File: config.mk
export PLATFORM = asap7
export DESIGN_NAME = sram_port_arbiter
export DESIGN_NICKNAME = d
export VERILOG_FILES = /design/src/rtl/arb_pkg.sv /design/src/rtl/arb_burst_counter.sv /design/src/rtl/sram_port_arbiter.sv
export SDC_FILE = /design/constraint.sdc
export NUM_CORES = 1
export LEC_CHECK = 0
export BUFFER_PORTS_ARGS = -buffer_cell BUFx4_ASAP7_75t_R
export CORE_ASPECT_RATIO = 1.25
export CORE_UTILIZATION = 44
export CORNER = BC
export DETAILED_ROUTE_END_ITERATION = 6
export HOLD_SLACK_MARGIN = 3.0
export PLACE_DENSITY = 0.88
export SYNTH_ARGS = -nofsm -noshare
export SYNTH_HDL_FRONTEND = slang
export SYNTH_HIERARCHICAL = 1
export SYNTH_MINIMUM_KEEP_SIZE = 0
export SYNTH_SLANG_ARGS = --single-unit
File: constraint.sdc
# times in ps, capacitances in fF
create_clock -name clk -period 240 [get_ports clk]
set_input_delay 12 -clock clk [delete_from_list [all_inputs] [get_ports clk]]
set_output_delay 12 -clock clk [all_outputs]
set_load 1 [all_outputs]
File: src/rtl/arb_pkg.sv
// Shared types and constants for the SRAM port arbiter.
package arb_pkg;

    // Arbiter ownership states.
    typedef enum logic [1:0] {
        IDLE = 2'd0,
        OWN0 = 2'd1,
        OWN1 = 2'd2
    } arb_state_t;

    // Port indices, also the encoding of the last-granted port.
    localparam logic PORT_CPU = 1'b0;
    localparam logic PORT_LDR = 1'b1;

endpackage

File: src/rtl/arb_burst_counter.sv
// Saturating per-grant access counter; flags the access that uses up the burst.
module arb_burst_counter #(
    parameter int MAX_BURST = 4,
    localparam int BW = $clog2(MAX_BURST + 1)
) (
    input  logic          clk,
    input  logic          rst,
    input  logic          clr,
    input  logic          inc,
    output logic [BW-1:0] count,
    output logic          limit_reached
);

    localparam logic [BW-1:0] ONE = 1;

    // High when an access in this cycle would complete (or exceed) the burst.
    // Using >= rather than == keeps a saturated counter yielding at once
    // when a competitor shows up after a long uncontested run.
    assign limit_reached = (int'(count) + 1) >= MAX_BURST;

    // Clear on grant change, otherwise count accesses up to MAX_BURST.
    always_ff @(posedge clk or posedge rst) begin
        if (rst) begin
            count <= '0;
        end else if (clr) begin
            count <= '0;
        end else if (inc && (int'(count) < MAX_BURST)) begin
            count <= count + ONE;
        end
    end

endmodule

File: src/rtl/sram_port_arbiter.sv
// Round-robin, burst-limited arbiter sharing one single-port SRAM between
// the CPU memory path (port 0) and the loader/DMA engine (port 1).
// Handshake: a port's access happens in every cycle where its req and gnt
// are both high; addr/we/wdata are taken from that port in that cycle and
// a read returns rdata with a one-cycle rvalid pulse in the next cycle.
module sram_port_arbiter
    import arb_pkg::*;
#(
    parameter int word_size = 8,
    parameter int MAX_BURST = 4,
    localparam int BW = $clog2(MAX_BURST + 1)
) (
    input  logic                 clk,
    input  logic                 rst,
    input  logic                 req0,
    input  logic                 req1,
    input  logic                 we0,
    input  logic                 we1,
    input  logic [word_size-1:0] addr0,
    input  logic [word_size-1:0] addr1,
    input  logic [word_size-1:0] wdata0,
    input  logic [word_size-1:0] wdata1,
    output logic                 gnt0,
    output logic                 gnt1,
    output logic [word_size-1:0] rdata,
    output logic                 rvalid0,
    output logic                 rvalid1,
    output logic [word_size-1:0] mem_addr,
    output logic [word_size-1:0] mem_wdata,
    output logic                 mem_write,
    input  logic [word_size-1:0] mem_rdata,
    output logic [1:0]           state,
    output logic [BW-1:0]        bcnt
);

    arb_state_t state_q;
    arb_state_t state_d;
    logic       last;
    logic       access0;
    logic       access1;
    logic       limit_reached;
    logic       grant_change;

    assign gnt0         = (state_q == OWN0);
    assign gnt1         = (state_q == OWN1);
    assign state        = state_q;
    assign grant_change = (state_d != state_q);

    // An access is a granted port that is also requesting.
    always_comb begin
        access0 = gnt0 && req0;
        access1 = gnt1 && req1;
    end

    // SRAM mux: drive from the accessing port, all zero otherwise.
    always_comb begin
        mem_addr  = '0;
        mem_wdata = '0;
        mem_write = 1'b0;
        if (access0) begin
            mem_addr  = addr0;
            mem_wdata = wdata0;
            mem_write = we0;
        end else if (access1) begin
            mem_addr  = addr1;
            mem_wdata = wdata1;
            mem_write = we1;
        end
    end

    // Next grant: round-robin from IDLE, hand over on release or burst end.
    always_comb begin
        state_d = state_q;
        case (state_q)
            IDLE: begin
                if (req0 && req1)  state_d = (last == PORT_LDR) ? OWN0 : OWN1;
                else if (req0)     state_d = OWN0;
                else if (req1)     state_d = OWN1;
                else               state_d = IDLE;
            end
            OWN0: begin
                if (!req0)                      state_d = req1 ? OWN1 : IDLE;
                else if (req1 && limit_reached) state_d = OWN1;
                else                            state_d = OWN0;
            end
            OWN1: begin
                if (!req1)                      state_d = req0 ? OWN0 : IDLE;
                else if (req0 && limit_reached) state_d = OWN0;
                else                            state_d = OWN1;
            end
            default: state_d = IDLE;
        endcase
    end

    // Grant register and record of the most recently granted port.
    always_ff @(posedge clk or posedge rst) begin
        if (rst) begin
            state_q <= IDLE;
            last    <= PORT_LDR;
        end else begin
            state_q <= state_d;
            if (state_d == OWN0 && grant_change) last <= PORT_CPU;
            if (state_d == OWN1 && grant_change) last <= PORT_LDR;
        end
    end

    // Capture read data and raise the owning port's rvalid for one cycle.
    always_ff @(posedge clk or posedge rst) begin
        if (rst) begin
            rdata   <= '0;
            rvalid0 <= 1'b0;
            rvalid1 <= 1'b0;
        end else begin
            rvalid0 <= access0 && !we0;
            rvalid1 <= access1 && !we1;
            if ((access0 && !we0) || (access1 && !we1)) rdata <= mem_rdata;
        end
    end

    arb_burst_counter #(
        .MAX_BURST(MAX_BURST)
    ) u_burst (
        .clk          (clk),
        .rst          (rst),
        .clr          (grant_change),
        .inc          (access0 || access1),
        .count        (bcnt),
        .limit_reached(limit_reached)
    );

endmodule

==> impl_metrics.toml, run 1 <==
[power]
swShare = 0.304
irDropWorstVdd_mv = 7.99
power_switching_w = 0.000118
cellPowerDensity_nw_per_um2 = 14800
p_leak_nw = 14.6
p_int_w = 0.000269
clkPwrFrac = 0.173
combPwrFrac = 0.510
seqPwrFrac = 0.317

[final_layout]
final_area_um2 = 26.1
drive_gt1_frac = 0.545
antennaDiodeCount = 0
area_growth_pct = 67.5
nets = 267

[cts]
clock_sink_count = 16
tritoncts = "done"
numCtsBuffers = 3
cts_hold_buf = 11
cts-root-buf = "BUFx2"
cts_resized = 0
clk_pin_slew_worst_paths_ps = 21
cts_htree_levels = 1
cts_setup_buffers = 0
clkLatencyLatePin_ps = 32
clock_path_buffers = 2

[routing]
wire_per_inst_um = 1.67
wl_m4_um = 94
m3_length_um = 210
drc_errors = 0
vias = 1569
drt_iter0_drc = 47
top_layer_used = "M5"
ant_nets = 0
wl_um = 448
dr.pass1.iters = 4
drt-vias-per-instance = 5.85
m2_length_um = 131

[place]
place_ws_ps = 40.7
placed_area_um2 = 24.9
hpwl_um = 378
portBuffers = 79
gp_congestion = 0.566

[sta]
min_period_over_period = 0.923
timing.fmax_mhz = 4520
timing.final.max_slew_violations = 0
timing.hold.ws_ps = 6.17
rsz0062_at_grt = "no"
worstMarginPinSlew_ps = 82.0
fin_ws_ps = 18.6
fin_worst_skew_ps = 2.70
fin_tns_setup_ps = 0
hold_viol = 0
setup_viol = 0
finalCriticalPeriod_ps = 221
max_slew_margin = 0.744

[synth]
synthFlopType = "DFFASRHQNx1"
synth_area_leaders = "DFFASRHQNx1 39%, AO32x1 13%, AND3x1 7.9%"
synth_area_leader_cell = "DFFASRHQNx1"
syn_inst = 120
synth-async-reset-ratio = 1.00
synthesis.area_um2 = 15.6
ys_types = 28
seq_area_frac_synth = 0.389
yosys_register_bits = 16
synth.top_cells.by_count = "18 x INVx1, 17 x AO32x1, 16 x DFFASRHQNx1"
syn-mean-instance-area_um2 = 0.130
yosysMostFrequentCell = "INVx1"
yosys_warnings = 33
synth_top_area_share = 0.389

[global_routing]
grt_util_all_layers = 0.0900
grt_first_pass_wirelength_um = 733
grt_overflow = 0
grt_pass1_vias = 1659
grt_max_degree = 23

[worst_setup_path]
critPathKind = "reg -> out"
crit_fanout = 18
critPathLaunchType = "register"
end_kind = "primary output"
critPathArrivalTime_ps = 209
worstPathRequired_ps = 228

[run]
drv_cap = 0

[hold_path]
hold_path_class = "in -> async"

[floorplan]
core_um2 = 34.3
die_w_um = 7.32
die_h_um = 8.65
initial_utilization = 0.455
die_area_um2 = 63.4
pin_count = 80
rows = 24

[outcome]
status = "complete, no violations"
-- final cells by class --
class | instances | area, um^2
Tap cell | 48 | 1.40
Multi-Input combinational cell | 70 | 7.41
Fill cell | 186 | 8.18
Timing Repair Buffer | 91 | 8.95
Tie cell | 16 | 0.700
Clock buffer | 4 | 0.394
Sequential cell | 16 | 6.07
Inverter | 23 | 1.20
-- metal layers --
layer  vias to the layer above  track usage
M6                           0            0
M3                         135        0.178
M4                          13       0.0918
M1                         610            -
M2                         811        0.151
M5                           0       0.0233
M7                           -            0
-- worst paths after layout --
| check | startpoint | to | slack [ps] | cells after the start |
|---|---|---|---|---|
| min in group clk | req0 | state[1] | 9 | 3 |
| worst min register to register | u_burst/count[1] | u_burst/count[1] | 51 | 3 |
| max in group asynchronous | rst | last | 187 | 3 |
| worst min-delay path | rst | u_burst/count[2] | 6 | 4 |
| worst max register to register | u_burst/count[0] | u_burst/count[2] | 38 | 8 |
| worst max-delay path | state[1] | mem_addr[6] | 19 | 4 |
-- power by group through the flow --
stage	combinational [W]	sequential, W	clock, W
6_report	0.000197	0.000123	0.0000668
3_5_place_dp	0.000194	0.000125	0
2_1_floorplan	0.000114	0.000119	0
3_3_place_gp	0.000190	0.000124	0
5_1_grt	0.000206	0.000124	0.0000702
4_1_cts	0.000198	0.000123	0.0000675
-- registers in the layout (all words and copies together), names as in the netlist --
register       count
last               1
rvalid0            1
u_burst/count      3
state              2
rdata              8
rvalid1            1
-- placed cells by master, fill, tap and decap left out --
master       Yosys  routed
AOI21x1          2       2
AND3x4           1       1
OR2x2            1       1
OAI21x1          2       2
AO32x1          17      17
AND3x1          14      14
OR3x1            3       3
OR4x1            2       2
BUFx2            5      14
AO21x1           4       4
AND2x2           2       2
TIEHIx1          2      16
BUFx3            2       1
DFFASRHQNx1     16      16
NAND2x2          1       1
BUFx4            0      79
NOR2x1           1       1
INVx4            1       1
OA211x2          2       2
OA22x2           1       1
BUFx8            0       1
OA21x2           3       3
AOI221x1         1       1
NAND2x1          4       4
INVx2            3       3
INVx8            1       1
AO21x2           8       8
INVx1           18      18
XNOR2x2          1       1
-- critical path, cell delays in order, from the launching register on --
cell and delay (ps):
DFFASRHQNx1 75, INVx2 19, AND2x2 32, AO32x1 29
BUFx4 19
-- kinds of logic after synthesis --
group           synth area share
compound gates             0.289
buf+inv                    0.130
simple gates               0.176
flops                      0.389
other cells              0.00561
xor+xnor                  0.0103
-- metrics by stage --
stage	total power, W	cells	utilization
3_3_place_gp	0.000315	253	0.727
3_5_place_dp	0.000319	253	0.727
2_1_floorplan	0.000232	134	-
5_1_grt	0.000399	268	0.761
4_1_cts	0.000388	268	0.761
6_report	0.000387	268	0.761
No activity file was read; power rests on OpenSTA's default activity.
==> run 2: changes to the inputs <==
==> constraint.sdc (replaced) <==
# times in ps, capacitances in fF
create_clock -name clk -period 240 [get_ports clk]
set_input_delay 24 -clock clk [delete_from_list [all_inputs] [get_ports clk]]
set_output_delay 24 -clock clk [all_outputs]
set_load 1 [all_outputs]
==> impl_metrics.toml, run 2 (same netlist as run 1, synthesis figures left out) <==
[run]
drv_cap = 0

[worst_setup_path]
worstPathRequired_ps = 216
cp_cell_sequence = "INVx2 -> AND2x2 -> AO32x1 -> BUFx4"
critPathKind = "reg -> out"
reg2regPathDepth = 8
reg2reg_slack_ps = 38
path_depth = 4
critPathCapture = "mem_addr[3]"
regToRegStartpoint = "u_burst/count[0]"
crit_fanout = 18
path_delay_family = "flip-flops"
critPathLaunchType = "register"
slowest_stage = "DFFASRHQNx1"
crit_buf_inv = 2
critPathArrivalTime_ps = 209
crit_path_max_incr_delay_ps = 74
end_kind = "primary output"
r2r_end = "u_burst/count[2]"
setup.worst_path.start = "state[1]"

[routing]
drt-vias-per-instance = 5.92
wl_m4_um = 98
drt_iter0_drc = 38
dr.pass1.iters = 4
wire_per_inst_um = 1.68
ant_nets = 0
wl_um = 433
m2_length_um = 126
top_layer_used = "M5"
vias = 1528
m3_length_um = 196
drc_errors = 0

[cts]
clkLatencyLatePin_ps = 32
cts_resized = 0
clock_sink_count = 16
clk_pin_slew_worst_paths_ps = 21
numCtsBuffers = 3
tritoncts = "done"
cts_htree_levels = 1
clock_path_buffers = 2
cts-root-buf = "BUFx2"

[global_routing]
grt_util_all_layers = 0.0875
grt_max_degree = 23
grt_pass1_vias = 1584
grt_overflow = 0
grt_first_pass_wirelength_um = 711

[sta]
hold_viol = 0
worstMarginPinSlew_ps = 80.9
timing.final.max_slew_violations = 0
min_period_over_period = 0.969
fin_tns_setup_ps = 0
max_slew_margin = 0.747
setup_viol = 0
finalCriticalPeriod_ps = 233
rsz0062_at_grt = "no"
timing.fmax_mhz = 4300
fin_worst_skew_ps = 2.71

[final_layout]
largest_reg_flops = 8
top_register = "rdata"
final_area_um2 = 25.4
antennaDiodeCount = 0
nets = 257
drive_gt1_frac = 0.524
final_cell_mix = "79 x BUFx4, 18 x INVx1, 17 x AO32x1"
final_common_cell = "BUFx4"
area_growth_pct = 62.9

[hold_path]
hold_path_class = "in -> async"

[floorplan]
pin_count = 80
rows = 24
die_h_um = 8.65
initial_utilization = 0.455
die_w_um = 7.32
die_area_um2 = 63.4
core_um2 = 34.3

[power]
irDropWorstVdd_mv = 7.99
p_leak_nw = 14.2
cellPowerDensity_nw_per_um2 = 15100

[place]
placed_area_um2 = 24.9
portBuffers = 79
gp_congestion = 0.566
hpwl_um = 378

[outcome]
status = "complete, no violations"
## run 2: metal layers
metal	global-route usage	vias up
M1	-	590
M2	0.149	786
M3	0.170	137
M4	0.0925	15
M5	0.0220	0
M6	0	0
M7	0	-
## run 2: worst min-delay path by stage
| stage | end | slack (ps) | depth (start not counted) |
|---|---|---|---|
| finish | u_burst/count[2] | 6 | 3 |
| global route | u_burst/count[1] | 6 | 3 |
| CTS | u_burst/count[2] | 6 | 3 |
| detailed placement | u_burst/count[2] | 37 | 2 |
| global placement | u_burst/count[2] | 36 | 2 |
| floorplan | u_burst/count[0] | 15 | 1 |
## run 2: metrics by stage
step | setup WS (ps) | instances | hold slack (ps) | util | power (W)
finish | 7.44 | 258 | 6.07 | 0.740 | 0.000383
detailed placement | 40.7 | 253 | 37.2 | 0.727 | 0.000319
floorplan | 46.2 | 134 | 14.7 | - | 0.000232
global route | 1.05 | 258 | 5.93 | 0.740 | 0.000395
global placement | 44.2 | 253 | 35.6 | 0.727 | 0.000315
CTS | 8.47 | 258 | 5.54 | 0.740 | 0.000385
## run 2: worst reg2reg max path: cells and delay by family, from the launching register on
kind            cells  stage delay [ps]
compound gates      4               75
buf+inv             2               19
flops               1               61
simple gates        2               36
## run 2: report_power, final
group / switching, W / internal, W / leakage [nW]
Combinational: 0.0000707 / 0.000123 / 12.2
Clock: 0.0000311 / 0.0000356 / 0.283
Sequential: 0.0000144 / 0.000108 / 1.76
Total: 0.000116 / 0.000266 / 14.2
## run 2: repair_timing
action,CTS,global route
setup buffers,0,0
hold buffers,1,0
hold endpoints to repair,3,0
## run 2: final cells by class
cell class,count,area (um^2)
repair buffers,81,8.22
well taps,48,1.40
fillers,194,8.91
multi-input cells,70,7.41
tie cells,16,0.700
flip-flops and latches,16,6.07
inverters,23,1.20
clock buffers,4,0.394
==> run 3: changes to the inputs <==
--- a/config.mk
+++ b/config.mk
@@ -7,6 +7,7 @@
 export LEC_CHECK = 0
 export BUFFER_PORTS_ARGS = -buffer_cell BUFx4_ASAP7_75t_R
 export CORE_ASPECT_RATIO = 1.25
+export CORE_MARGIN = 0.5
 export CORE_UTILIZATION = 44
 export CORNER = BC
 export DETAILED_ROUTE_END_ITERATION = 6
==> impl_metrics.toml, run 3 (same netlist as run 1, synthesis figures left out) <==
[final_layout]
nets = 258
top_register = "rdata"
drive_gt1_frac = 0.524
antennaDiodeCount = 0
largest_reg_flops = 8
fin_util = 0.747
fin_cells = 258
area_growth_pct = 62.7
final_common_cell = "BUFx4"
final_cell_mix = "79 x BUFx4, 18 x INVx1, 17 x AO32x1"

[floorplan]
die_area_um2 = 48.4
rows = 24
initial_utilization = 0.459
pin_count = 80
die_h_um = 7.65
core_um2 = 33.9
die_w_um = 6.32

[sta]
rsz0062_at_grt = "no"
fin_ws_ps = 11.8
timing.final.max_slew_violations = 0
hold_viol = 0
max_slew_margin = 0.746
timing.fmax_mhz = 4380
setup_viol = 0
finalCriticalPeriod_ps = 228
min_period_over_period = 0.951
fin_worst_skew_ps = 2.53
fin_tns_setup_ps = 0
worstMarginPinSlew_ps = 81.1

[worst_setup_path]
reg2regPathDepth = 6
crit_fanout = 18
end_kind = "primary output"
worstPathRequired_ps = 216
critPathLaunchType = "register"
critPathKind = "reg -> out"
critPathArrivalTime_ps = 204

[routing]
drc_errors = 0
ant_nets = 0
wire_per_inst_um = 1.56
dr.pass1.iters = 2
wl_um = 402
drt_iter0_drc = 39
vias = 1578
drt-vias-per-instance = 6.12

[global_routing]
grt_overflow = 0
grt_max_degree = 23
grt_pass1_vias = 1537
grt_first_pass_wirelength_um = 655
grt_util_all_layers = 0.104

[power]
p_leak_nw = 14.1
power_switching_w = 0.000114
cellPowerDensity_nw_per_um2 = 14400
combPwrFrac = 0.546
power_w = 0.000365
clkPwrFrac = 0.126
p_int_w = 0.000250
irDropWorstVdd_mv = 6.84
swShare = 0.314
seqPwrFrac = 0.329

[cts]
tritoncts = "done"
numCtsBuffers = 3
cts_htree_levels = 1
cts_resized = 0
clk_pin_slew_worst_paths_ps = 19
clock_path_buffers = 2
clock_sink_count = 16
clkLatencyLatePin_ps = 32
cts-root-buf = "BUFx2"

[place]
place_ws_ps = 39.6
dp.cells = 252
portBuffers = 79
gp_congestion = 0.596
hpwl_um = 339

[outcome]
status = "complete, no violations"

[run]
drv_cap = 0

[hold_path]
hold_path_class = "in -> async"
[run 3: area by class of cell]
cell class	count	area [um^2]
timing repair buffer	82	8.37
sequential	16	6.07
clock buffer	3	0.219
tie	16	0.700
fill	178	8.59
inverter	23	1.20
multi-input combinational	70	7.41
tap	48	1.40
[run 3: timing repair]
action                                  in CTS  in global routing
hold endpoints to repair                     3                  0
hold buffers                                 1                  0
endpoints found under the setup margin       0                  3
setup buffers                                0                  2
[run 3: per-layer routing]
layer,vias up,track usage,wire length [um]
M3,148,0.207,201
M4,19,0.0783,68
M6,0,0,0
M1,591,-,-
M5,0,0.0221,8
M2,820,0.199,123
M7,-,0,0
[run 3: power by group through the flow]
| stage | logic (W) | clock network (W) | registers [W] |
|---|---|---|---|
| global route | 0.000206 | 0.0000493 | 0.000121 |
| finish | 0.000199 | 0.0000458 | 0.000120 |
| global placement | 0.000190 | 0 | 0.000124 |
| floorplan | 0.000114 | 0 | 0.000119 |
| detailed placement | 0.000193 | 0 | 0.000125 |
| CTS | 0.000194 | 0.0000458 | 0.000123 |
[run 3: worst max-delay path, stage by stage (launching register included)]
cell and delay, ps:
DFFASRHQNx1 75, AND2x2 44, AO32x1 30, BUFx4 19
[run 3: path summary, 6_finish.rpt]
kind / startpoint / endpoint / slack (ps)
min in group clk: req0 / state[1] / 10
worst min-delay path: rst / u_burst/count[2] / 7
worst max-delay path: state[0] / mem_addr[1] / 12
worst min register to register: u_burst/count[1] / u_burst/count[1] / 51
max in group asynchronous: rst / last / 177
worst max register to register: state[0] / u_burst/count[0] / 36
[run 3: metrics by stage]
stage | hold WS, ps | cell area [um^2]
floorplan | 14.7 | 16.2
global placement | 36.4 | 24.8
detailed placement | 36.5 | 24.8
CTS | 7.34 | 25.1
global route | 6.01 | 25.4
finish | 7.18 | 25.4
